==> src/rtl/mem_access_if.sv <==
// mem_access_if: request/response channel between the execute/writeback
// side and the load/store unit.
//   req_*  : one memory request (valid/ready), byte address, funct3, store data
//   resp_* : one result per request (valid/ready), extended load data, error flag
// Modports: master = requester (execute/writeback side), slave = mem_access_unit.
interface mem_access_if #(
   parameter int XLEN       = 32,
   parameter int ADDRESSLEN = 32
);
   logic                  req_valid;
   logic                  req_ready;
   logic                  req_write;
   logic [2:0]            req_funct3;
   logic [ADDRESSLEN-1:0] req_addr;
   logic [XLEN-1:0]       req_wdata;
   logic                  resp_valid;
   logic                  resp_ready;
   logic [XLEN-1:0]       resp_rdata;
   logic                  resp_error;

   modport master (
      output req_valid, req_write, req_funct3, req_addr, req_wdata, resp_ready,
      input  req_ready, resp_valid, resp_rdata, resp_error
   );

   modport slave (
      input  req_valid, req_write, req_funct3, req_addr, req_wdata, resp_ready,
      output req_ready, resp_valid, resp_rdata, resp_error
   );
endinterface

==> src/rtl/mem_access_unit.sv <==
// mem_access_unit: load/store front end in front of a word-wide data memory.
// Takes one request at a time, does read-modify-write for SB/SH, lane
// extraction with sign/zero extension for loads, and returns one response.
//
// Ports:
//   clk         system clock, rising edge
//   reset       asynchronous, active-high
//   bus         mem_access_if.slave request/response channel
//   mem_address word-aligned byte address to memory (bits [1:0] = 0)
//   mem_data    full word to write
//   mem_iWrite  write enable, sampled by memory on the rising edge
//   mem_out     read word, updated by memory on the falling edge
//
// Build option: define MEM_ACCESS_BOUND_CHECK_EN to reject requests whose
// word index is >= TAM.
//
// state  | meaning
// -------+-------------------------------------------------------------
// IDLE   | ready for a request; mem_address holds its last value
// READ   | memory word read; load extracted or sub-word store merged
// WRITE  | mem_iWrite high for exactly this cycle
// RESP   | response presented until resp_ready
module mem_access_unit #(
   parameter int XLEN       = 32,
   parameter int ADDRESSLEN = 32,
   parameter int TAM        = 16
) (
   input  logic                  clk,
   input  logic                  reset,
   mem_access_if.slave           bus,
   output logic [ADDRESSLEN-1:0] mem_address,
   output logic [XLEN-1:0]       mem_data,
   output logic                  mem_iWrite,
   input  logic [XLEN-1:0]       mem_out
);

   typedef enum logic [1:0] {
      ST_IDLE  = 2'd0,
      ST_READ  = 2'd1,
      ST_WRITE = 2'd2,
      ST_RESP  = 2'd3
   } state_t;

   localparam logic [ADDRESSLEN-3:0] L_TAM = (ADDRESSLEN-2)'(TAM);

   state_t                r_state;
   state_t                w_next_state;

   logic [1:0]            r_lane;
   logic [2:0]            r_funct3;
   logic                  r_write;
   logic [15:0]           r_wdata_lo;
   logic [XLEN-1:0]       r_rdata;
   logic                  r_error;
   logic [ADDRESSLEN-1:0] r_mem_address;
   logic [XLEN-1:0]       r_mem_data;

   logic                  w_accept;
   logic                  w_f3_bad;
   logic                  w_misalign;
   logic                  w_oob;
   logic                  w_req_err;
   logic                  w_is_sw;
   logic [7:0]            w_byte;
   logic [15:0]           w_half;
   logic [XLEN-1:0]       w_load_data;
   logic [XLEN-1:0]       w_merged;

   // ---------------------------------------------------------------
   // Request decode
   // ---------------------------------------------------------------
`ifdef MEM_ACCESS_BOUND_CHECK_EN
   assign w_oob = (bus.req_addr[ADDRESSLEN-1:2] >= L_TAM);
`else
   // Word index passes through unchecked; the range limit is inert here.
   logic w_unused_tam;
   assign w_unused_tam = ^L_TAM;
   assign w_oob        = 1'b0;
`endif

   always_comb begin
      w_f3_bad   = 1'b0;
      w_misalign = 1'b0;
      if (bus.req_write) begin
         w_f3_bad = bus.req_funct3[2] || (bus.req_funct3 == 3'b011);
      end else begin
         w_f3_bad = (bus.req_funct3 == 3'b011) || (bus.req_funct3 == 3'b110) ||
                    (bus.req_funct3 == 3'b111);
      end
      // Size field funct3[1:0]: 01 = half, 10 = word. Illegal codes are
      // already caught above, so no need to qualify with funct3[2].
      if ((bus.req_funct3[1:0] == 2'b01) && bus.req_addr[0]) begin
         w_misalign = 1'b1;
      end
      if ((bus.req_funct3[1:0] == 2'b10) && (bus.req_addr[1:0] != 2'b00)) begin
         w_misalign = 1'b1;
      end
   end

   assign w_req_err = w_f3_bad || w_misalign || w_oob;
   assign w_is_sw   = bus.req_write && (bus.req_funct3 == 3'b010);
   assign w_accept  = (r_state == ST_IDLE) && bus.req_valid;

   // ---------------------------------------------------------------
   // FSM
   // ---------------------------------------------------------------
   always_ff @(posedge clk or posedge reset) begin
      if (reset) begin
         r_state <= ST_IDLE;
      end else begin
         r_state <= w_next_state;
      end
   end

   always_comb begin
      w_next_state = r_state;
      case (r_state)
         ST_IDLE: begin
            if (bus.req_valid) begin
               if (w_req_err) begin
                  w_next_state = ST_RESP;
               end else if (w_is_sw) begin
                  w_next_state = ST_WRITE;
               end else begin
                  w_next_state = ST_READ;
               end
            end
         end
         ST_READ: begin
            w_next_state = r_write ? ST_WRITE : ST_RESP;
         end
         ST_WRITE: begin
            w_next_state = ST_RESP;
         end
         ST_RESP: begin
            if (bus.resp_ready) begin
               w_next_state = ST_IDLE;
            end
         end
         default: begin
            w_next_state = ST_IDLE;
         end
      endcase
   end

   // ---------------------------------------------------------------
   // Lane extraction and sub-word merge from the memory word
   // ---------------------------------------------------------------
   assign w_byte = mem_out[{r_lane, 3'b000} +: 8];
   assign w_half = mem_out[{r_lane[1], 4'b0000} +: 16];

   always_comb begin
      w_load_data = mem_out;
      case (r_funct3[1:0])
         2'b00:   w_load_data = {{(XLEN-8){w_byte[7] & ~r_funct3[2]}}, w_byte};
         2'b01:   w_load_data = {{(XLEN-16){w_half[15] & ~r_funct3[2]}}, w_half};
         default: w_load_data = mem_out;
      endcase
   end

   always_comb begin
      w_merged = mem_out;
      if (r_funct3[1:0] == 2'b00) begin
         w_merged[{r_lane, 3'b000} +: 8] = r_wdata_lo[7:0];
      end else begin
         w_merged[{r_lane[1], 4'b0000} +: 16] = r_wdata_lo;
      end
   end

   // ---------------------------------------------------------------
   // Datapath registers
   // ---------------------------------------------------------------
   always_ff @(posedge clk or posedge reset) begin
      if (reset) begin
         r_lane        <= 2'b00;
         r_funct3      <= 3'b000;
         r_write       <= 1'b0;
         r_wdata_lo    <= '0;
         r_rdata       <= '0;
         r_error       <= 1'b0;
         r_mem_address <= '0;
         r_mem_data    <= '0;
      end else begin
         if (w_accept) begin
            r_lane     <= bus.req_addr[1:0];
            r_funct3   <= bus.req_funct3;
            r_write    <= bus.req_write;
            r_wdata_lo <= bus.req_wdata[15:0];
            r_rdata    <= '0;
            r_error    <= w_req_err;
            // Rejected requests leave the memory-side registers untouched.
            if (!w_req_err) begin
               r_mem_address <= {bus.req_addr[ADDRESSLEN-1:2], 2'b00};
               if (w_is_sw) begin
                  r_mem_data <= bus.req_wdata;
               end
            end
         end
         if (r_state == ST_READ) begin
            if (r_write) begin
               r_mem_data <= w_merged;
            end else begin
               r_rdata <= w_load_data;
            end
         end
      end
   end

   // ---------------------------------------------------------------
   // Outputs: registers or state decode only
   // ---------------------------------------------------------------
   assign mem_address    = r_mem_address;
   assign mem_data       = r_mem_data;
   assign mem_iWrite     = (r_state == ST_WRITE);
   assign bus.req_ready  = (r_state == ST_IDLE);
   assign bus.resp_valid = (r_state == ST_RESP);
   assign bus.resp_rdata = r_rdata;
   assign bus.resp_error = r_error;

endmodule
==> src/flat_wrapper.sv <==
// flat-port wrapper written by rule: the top's interface ports become plain ports
module mem_access_unit_flat 
#(
   parameter int XLEN       = 32,
   parameter int ADDRESSLEN = 32,
   parameter int TAM        = 16
)
  (clk, reset, mem_address, mem_data, mem_iWrite, mem_out, bus_req_valid, bus_req_write, bus_req_funct3, bus_req_addr, bus_req_wdata, bus_resp_ready, bus_req_ready, bus_resp_valid, bus_resp_rdata, bus_resp_error);
  mem_access_if #(.XLEN(XLEN), .ADDRESSLEN(ADDRESSLEN)) bus_i ();
  input  logic clk;
  input  logic reset;
  output logic [ADDRESSLEN-1:0] mem_address;
  output logic [XLEN-1:0] mem_data;
  output logic mem_iWrite;
  input  logic [XLEN-1:0] mem_out;
  input wire logic [$bits(bus_i.req_valid)-1:0] bus_req_valid;
  input wire logic [$bits(bus_i.req_write)-1:0] bus_req_write;
  input wire logic [$bits(bus_i.req_funct3)-1:0] bus_req_funct3;
  input wire logic [$bits(bus_i.req_addr)-1:0] bus_req_addr;
  input wire logic [$bits(bus_i.req_wdata)-1:0] bus_req_wdata;
  input wire logic [$bits(bus_i.resp_ready)-1:0] bus_resp_ready;
  output wire logic [$bits(bus_i.req_ready)-1:0] bus_req_ready;
  output wire logic [$bits(bus_i.resp_valid)-1:0] bus_resp_valid;
  output wire logic [$bits(bus_i.resp_rdata)-1:0] bus_resp_rdata;
  output wire logic [$bits(bus_i.resp_error)-1:0] bus_resp_error;
  assign bus_i.req_valid = bus_req_valid;
  assign bus_i.req_write = bus_req_write;
  assign bus_i.req_funct3 = bus_req_funct3;
  assign bus_i.req_addr = bus_req_addr;
  assign bus_i.req_wdata = bus_req_wdata;
  assign bus_i.resp_ready = bus_resp_ready;
  assign bus_req_ready = bus_i.req_ready;
  assign bus_resp_valid = bus_i.resp_valid;
  assign bus_resp_rdata = bus_i.resp_rdata;
  assign bus_resp_error = bus_i.resp_error;
  mem_access_unit #(.XLEN(XLEN), .ADDRESSLEN(ADDRESSLEN), .TAM(TAM)) u_core (.clk(clk), .reset(reset), .bus(bus_i), .mem_address(mem_address), .mem_data(mem_data), .mem_iWrite(mem_iWrite), .mem_out(mem_out));
endmodule
==> config.mk <==
export PLATFORM = asap7
export DESIGN_NAME = mem_access_unit_flat
export DESIGN_NICKNAME = d
export VERILOG_FILES = /design/src/rtl/mem_access_if.sv /design/src/rtl/mem_access_unit.sv /design/src/flat_wrapper.sv
export SDC_FILE = /design/constraint.sdc
export NUM_CORES = 1
export LEC_CHECK = 0
export BUFFER_PORTS_ARGS = -buffer_cell BUFx2_ASAP7_75t_R
export CORE_UTILIZATION = 45
export CORNER = BC
export CTS_CLUSTER_SIZE = 16
export DETAILED_ROUTE_END_ITERATION = 10
export GPL_TIMING_DRIVEN = 0
export PLACE_DENSITY = 0.78
export SYNTH_ARGS = -nofsm -noshare
export SYNTH_HDL_FRONTEND = slang
export SYNTH_SLANG_ARGS = --single-unit
==> constraint.sdc <==
# times in ps, capacitances in fF
create_clock -name clk -period 255 [get_ports clk]
set_clock_uncertainty 10 [all_clocks]
set_input_delay 12.75 -clock clk [delete_from_list [all_inputs] [get_ports clk]]
set_output_delay 12.75 -clock clk [all_outputs]
set_load 5 [all_outputs]
==> results of run 1 <==
==> worst min path at each step <==
| stage | start | to | slack (ps) | cells past startpoint |
|---|---|---|---|---|
| 2_1_floorplan | bus_resp_ready | u_core.r_state[1]$_DFFE_PP0P_ | -2 | 1 |
| 3_3_place_gp | bus_resp_ready | u_core.r_state[1]$_DFFE_PP0P_ | 12 | 2 |
| 3_5_place_dp | bus_resp_ready | u_core.r_state[1]$_DFFE_PP0P_ | 12 | 2 |
| 4_1_cts | bus_req_addr[0] | u_core.r_lane[0]$_DFFE_PP0P_ | -31 | 3 |
| 5_1_grt | mem_out[20] | u_core.bus.resp_rdata[20]$_DFF_PP0_ | -0.5 | 5 |
| 6_report | mem_out[20] | u_core.bus.resp_rdata[20]$_DFF_PP0_ | 1 | 5 |
==> sequential cells by signal (all words and copies together) (netlist names) <==
register               cells
u_core.mem_address        30
u_core.r_funct3            3
u_core.r_state             2
u_core.bus.resp_error      1
u_core.r_lane              2
u_core.mem_data           32
u_core.r_write             1
u_core.bus.resp_rdata     32
u_core.r_wdata_lo         16
==> worst reg2reg max path: cells and delay by family (launching register included) <==
family / cells / stage delay, ps
AO/OA/AOI/OAI: 2 / 19
flip-flops: 1 / 38
buffers and inverters: 6 / 132
AND/OR/NAND/NOR: 1 / 33
==> routing by layer <==
| layer | share of wire, % | track usage (%) |
|---|---|---|
| M6 | 0 | 0 |
| M7 | 0 | 0 |
| M2 | 31 | 28.11 |
| M3 | 50 | 25.24 |
| M5 | 4.9 | 4.653 |
| M4 | 14 | 3.410 |
==> cells by family (layout without fill, tap and decap cells) <==
family,Yosys count,count (layout),share of synthesized area [%]
buf+inv,180,785,9.545
compound gates,281,281,29.87
other cells,2,121,0.08497
simple gates,192,192,16.68
flops,119,119,43.82
==> placed cells by master (no fill, tap or decap), types with 2 or more instances in the layout <==
| master | instances |
|---|---|
| AND2x2 | 39 |
| AND3x1 | 15 |
| AND4x1 | 2 |
| AO21x1 | 67 |
| AO21x2 | 13 |
| AO221x1 | 23 |
| AO22x1 | 17 |
| AO22x2 | 5 |
| AO32x1 | 17 |
| AOI21x1 | 9 |
| AOI221x1 | 2 |
| BUFx10 | 16 |
| BUFx12 | 3 |
| BUFx16f | 2 |
| BUFx2 | 627 |
| BUFx3 | 2 |
| BUFx6f | 3 |
| BUFx8 | 3 |
| DFFASRHQNx1 | 119 |
| INVx1 | 120 |
| INVx3 | 5 |
| INVx4 | 2 |
| NAND2x1 | 56 |
| NOR2x1 | 37 |
| OA211x2 | 10 |
| OA21x2 | 99 |
| OAI21x1 | 9 |
| OAI22x1 | 8 |
| OR2x2 | 8 |
| OR3x1 | 28 |
| OR4x1 | 4 |
| TIEHIx1 | 119 |
| TIELOx1 | 2 |
==> cell type report <==
type	instances	share of cell area [%]
well taps	110	2.018
tie cells	121	3.330
clock buffers	23	2.890
plain buffers	58	2.816
clock inverters	6	0.2936
multi-input cells	473	30.15
repair buffers	576	26.73
flip-flops and latches	119	28.38
inverters	122	3.385
==> repair_timing <==
action	in CTS	in global routing
setup buffers	0	0
endpoints found under the hold margin	161	95
resized for setup	0	0
hold buffers	249	124
==> power breakdown <==
group	switching, mW	internal, mW
Clock	0.302	0.513
Combinational	1.68	1.59
Sequential	0.231	1.17
Total	2.22	3.27
==> results.tsv, run 1 <==
stage	metric	value	unit
floorplan	core footprint	223.7	um2
logic_synthesis	Unique masters post-synth	33	
logic_synthesis	synthesized area	102.9	um2
critical_path	Top delay family on crit path	buffers and inverters	
critical_path	Reg2Reg Setup Slack	8	ps
detailed_routing	Routed WL per cell	2.087	um
placement	Area after DPL	126.7	um2
detailed_routing	wire length on M4	456	um
detailed_routing	First-pass DRT Iterations	4	
clock_network	CTS H-tree lvls	4	
cells_and_area	FF+latch area	45.11	um2
logic_synthesis	top-count cell post-synth	INVx1	
hold_path	Hold Path Class	in2reg	
critical_path	worst r2r src	u_core.r_state[0]$_DFFE_PP0P_	
detailed_routing	WL final	3.356	mm
logic_synthesis	Cells after Synth	774	
critical_path	worst path cell trace	BUFx2 -> INVx1 -> AND3x1 -> BUFx2 -> BUFx2 -> AOI21x1 -> BUFx2 -> OAI22x1 -> BUFx2	
sta	Rel. slew slack	53.77	%
logic_synthesis	Synth area leaders	DFFASRHQNx1 44%, OA21x2 9.8%, AO21x1 5.7%, INVx1 5.1%, NAND2x1 4.8%	
logic_synthesis	Synth async-reset ratio	100.0	%
clock_network	CTS tree	built	
detailed_routing	DRC	0	
floorplan	Die ar.	293.3	um2
critical_path	worst r2r path cells	9	
cells_and_area	share of post-route cells with drive strength above 1	56.14	%
critical_path	CP arrival	283	ps
placement	port buffer count	201	
pwr	Peak VDD IR	9.939	mV
cells_and_area	fill count	989	
logic_synthesis	post-synthesis sequential area ratio	43.82	%
status	status	completed	
critical_path	slowest CP cell	DFFASRHQNx1	
logic_synthesis	Yosys Warn Count	1	
sta	ratio of final minimum period to clock period	96.72	%
global_routing	largest net degree at the start of global routing	43	
critical_path	critical-path maximum fanout	10	
placement	Final HPWL DP	2.129	mm
cells_and_area	ANT cells	0	
sta	Max Clock Freq	4054	MHz
critical_path	Crit. End Element	flip-flop	
cells_and_area	cell area after layout	158.9	um2
floorplan	Die Y	17.13	um
critical_path	startpoint types	flip-flop	
logic_synthesis	share of the synthesized area in the top cell type	43.82	%
global_routing	first-pass GRT wire length	4.738	mm
logic_synthesis	most common library cells after synthesis	121 x INVx1, 119 x DFFASRHQNx1, 99 x OA21x2, 67 x AO21x1, 56 x NAND2x1	
clock_network	clock sink count	119	
pwr	Leakage	87.56	nW
cells_and_area	Area Growth Syn to Fin	54.38	%
detailed_routing	DR vias	10570	
cells_and_area	area of the multi-input gates	47.92	um2
clock_network	total CTS buffers	17	
floorplan	Initial Utilization	46.01	%
detailed_routing	antenna-violating nets left	0	
critical_path	crit-path most repeated cell	BUFx2	
sta	Worst Tran Pin Value	147.9	ps
critical_path	Critical path origin	u_core.r_state[0]$_DFFE_PP0P_	
detailed_routing	vias per cell	6.573	
clock_network	Max clock buf depth	2	
detailed_routing	M2 Routed Length	1.044	mm
floorplan	Die W	17.13	um
cells_and_area	Finished Layout Cells	1608	
job	max-cap violations	0	
sta	final setup TNS	0	ps
global_routing	vias in the first global route	9172	
logic_synthesis	#FFs+latches synth	119	
placement	Final GP Congestion	0.6161	
sta	RSZ-0062 raised after global routing	false	
clock_network	root buf cell	BUFx4	
logic_synthesis	area leader, netlist	DFFASRHQNx1	
clock_network	Worst-Skew Late Latency	62	ps
sta	Setup Viol. Count Final	0	
cells_and_area	Final Core Density	71.04	%
critical_path	CP peak stage delay	38	ps
floorplan	FP Rows	55	
logic_synthesis	dominant register cell in the synthesized netlist	DFFASRHQNx1	
sta	Tmin final	246.6	ps
placement	DP Worst Slack	33.13	ps
detailed_routing	DRT iter0 DRCs	200	
pwr	PnR Total Power	5.489	mW
critical_path	worst path bufs/invs	6	
critical_path	Setup CP Type	reg2reg	
detailed_routing	WL M3	1.688	mm
critical_path	R2R Path End	u_core.mem_data[31]$_DFF_PP0_	
placement	placed instance count	1206	
sta	Final Worst Setup Slack	8.355	ps
critical_path	Req. time, crit path	292	ps
logic_synthesis	Mean Syn Cell Area	0.1330	um2
global_routing	GRT Residual Overflow	0	
pwr	pwr/cell area	34540	nW/um2
clock_network	clk slew on worst S/H paths	11	ps
sta	Max Slew Vio Count	0	
critical_path	Worst path depth	9	
global_routing	GRT Util Overall	12.52	%
sta	Min Hold Slack	1.272	ps
floorplan	IO Pins	204	
cells_and_area	net count reported at finish	1592	
sta	final hold violations	0	
critical_path	CP endpoint	u_core.mem_data[31]$_DFF_PP0_	
Power figures use the tool's default switching activity.
==> run 2: changes to the inputs <==
Settings changed: HOLD_SLACK_MARGIN from default to 5.0.
==> run 2 against run 1 <==
  * Sequential cell count unchanged
  * Cell area increased by 4.0%
  * Routed wire length increased by 7.9%
  * Clock power increased by 0.5%
  * Worst setup slack got worse by 3.0 ps
  * Non-clock buffer count increased by 88
  * Cell count increased by 5.5%
  * Sequential power about the same
  * Total power increased by 2.4%
  * Sequential share of layout area decreased by 1.1 points
  * Highest routed layer is now M6
==> results.tsv, run 2 (synthesized netlist as in run 1, its figures left out) <==
stage	metric	value	unit
sta	Setup Viol. Count Final	0	
floorplan	core footprint	223.7	um2
clock_network	clk slew on worst S/H paths	11	ps
sta	Tmin final	249.7	ps
placement	Final HPWL DP	2.129	mm
pwr	Leakage	91.41	nW
pwr	sw frac	40.48	%
clock_network	Max clock buf depth	2	
pwr	Sequential Power Share	25.0	%
sta	Worst Tran Pin Value	142.0	ps
critical_path	CP peak stage delay	39	ps
cells_and_area	net count reported at finish	1680	
detailed_routing	WL final	3.620	mm
detailed_routing	Routed WL per cell	2.134	um
sta	final setup TNS	0	ps
global_routing	first-pass GRT wire length	4.738	mm
detailed_routing	First-pass DRT Iterations	4	
pwr	Switch Pwr	2.276	mW
detailed_routing	DRT iter0 DRCs	281	
placement	port buffer count	201	
clock_network	CTS resizes	0	
global_routing	largest net degree at the start of global routing	43	
clock_network	hold buffer count at CTS	251	
floorplan	Initial Utilization	46.01	%
cells_and_area	ANT cells	0	
placement	placed instance count	1206	
clock_network	Worst-Skew Late Latency	63	ps
sta	Max Slew Vio Count	0	
clock_network	CTS H-tree lvls	4	
pwr	combinational power share	60.4	%
sta	Rel. slew slack	55.61	%
global_routing	GRT Util Overall	12.52	%
critical_path	Crit. End Element	flip-flop	
detailed_routing	antenna-violating nets left	0	
critical_path	worst path cell trace	BUFx2 -> NAND3x2 -> OR4x1 -> BUFx6f -> AND2x4 -> BUFx6f -> AOI211x1 -> BUFx2 -> AO21x1 -> BUFx2	
critical_path	crit-path most repeated cell	BUFx2	
global_routing	GRT Residual Overflow	0	
critical_path	critical-path maximum fanout	10	
critical_path	slowest CP cell	DFFASRHQNx1	
cells_and_area	fill count	919	
clock_network	clock sink count	119	
clock_network	CTS tree	built	
critical_path	CP arrival	287	ps
floorplan	IO Pins	204	
placement	Final GP Congestion	0.6161	
cells_and_area	Area Growth Syn to Fin	60.62	%
clock_network	total CTS buffers	17	
pwr	Peak VDD IR	10.13	mV
cells_and_area	share of post-route cells with drive strength above 1	58.58	%
pwr	pwr/cell area	34010	nW/um2
sta	Max Clock Freq	4005	MHz
clock_network	Post-CTS Setup Repair Bufs	0	
sta	final hold violations	0	
placement	Area after DPL	126.7	um2
floorplan	Die Y	17.13	um
critical_path	Setup CP Type	reg2reg	
job	max-cap violations	0	
pwr	PnR Total Power	5.623	mW
pwr	clock power share	14.6	%
detailed_routing	vias per cell	6.594	
floorplan	Die W	17.13	um
hold_path	Hold Path Class	in2reg	
critical_path	Top delay family on crit path	buffers and inverters	
clock_network	root buf cell	BUFx4	
critical_path	worst path bufs/invs	5	
floorplan	FP Rows	55	
critical_path	Req. time, crit path	293	ps
status	status	completed	
detailed_routing	DR vias	11180	
cells_and_area	Finished Layout Cells	1696	
global_routing	vias in the first global route	9236	
cells_and_area	most common cell after layout, fill and taps aside	BUFx2	
cells_and_area	cell area after layout	165.4	um2
critical_path	startpoint types	flip-flop	
cells_and_area	most frequent cells in the layout	715 x BUFx2, 120 x INVx1, 119 x DFFASRHQNx1, 119 x TIEHIx1, 99 x OA21x2	
pwr	Int Power	3.347	mW
detailed_routing	DRC	0	
sta	ratio of final minimum period to clock period	97.91	%
floorplan	Die ar.	293.3	um2
run 2: cell types whose count changed in the layout (fill, tap and decap cells not counted), sizes merged:
| cell | change |
|---|---|
| BUF | +88 |
run 2: through the flow:
step | setup slack [ps] | util, % | hold WS [ps]
final | 5.330 | 73.91 | 6.009
after global routing | -0.7325 | 73.91 | 4.891
after CTS | 12.71 | 67.06 | -31.03
after detailed placement | 33.13 | 56.62 | 12.28
after global placement | -59.59 | 56.32 | 11.80
after floorplan | 11.70 | - | -1.789
run 2: area by class of cell:
class                           count  area (um2)  area share [%]
Inverter                          122       5.380           3.254
Sequential cell                   119       45.11           27.28
Buffer                             58       4.476           2.707
Tap cell                          110       3.208           1.940
Timing Repair Buffer              664       48.90           29.57
Clock buffer                       23       4.593           2.778
Multi-Input combinational cell    473       47.92           28.98
Clock inverter                      6      0.4666          0.2822
Tie cell                          121       5.293           3.201
run 2: worst paths after layout:
path | startpoint | endpoint | slack [ps] | depth (start not counted)
worst max-delay path | u_core.r_state[1]$_DFFE_PP0P_ | u_core.mem_data[30]$_DFF_PP0_ | 5 | 10
worst min-delay path | bus_req_wdata[8] | u_core.r_wdata_lo[8]$_DFFE_PP0P_ | 6 | 6
worst max register to register | u_core.r_state[1]$_DFFE_PP0P_ | u_core.mem_data[30]$_DFF_PP0_ | 5 | 10
worst min register to register | u_core.bus.resp_rdata[1]$_DFF_PP0_ | u_core.bus.resp_rdata[1]$_DFF_PP0_ | 28 | 1
max in group asynchronous | reset | u_core.bus.resp_rdata[2]$_DFF_PP0_ | 145 | 8
min in group asynchronous | reset | u_core.mem_address[8]$_DFFE_PP0P_ | 21 | 8
run 2: worst register-to-register path, stage by stage, from the launching register on:
cell	delay [ps]
DFFASRHQNx1	39
BUFx2	26
NAND3x2	22
OR4x1	32
BUFx6f	18
AND2x4	19
BUFx6f	17
AOI211x1	15
BUFx2	15
AO21x1	11
BUFx2	13
run 2: power groups by stage:
| stage | combinational, mW | sequential (mW) | clock (mW) |
|---|---|---|---|
| 3_3_place_gp | 2.78 | 1.41 | 0 |
| 4_1_cts | 3.15 | 1.39 | 0.818 |
| 6_report | 3.40 | 1.41 | 0.819 |
| 5_1_grt | 3.49 | 1.42 | 0.843 |
| 3_5_place_dp | 2.81 | 1.41 | 0 |
| 2_1_floorplan | 2.26 | 1.38 | 0 |
run 2: layer usage:
layer / part of all wire (%) / wire, um / up-vias / global-route usage (%)
M2: 30 / 1069 / 5801 / 28.13
M5: 5.1 / 183 / 4 / 4.653
M3: 52 / 1865 / 1085 / 25.27
M7: 0 / 0 / - / 0
M4: 14 / 497 / 197 / 3.397
M6: 0.11 / 4 / 0 / 0
M1: - / - / 4096 / -
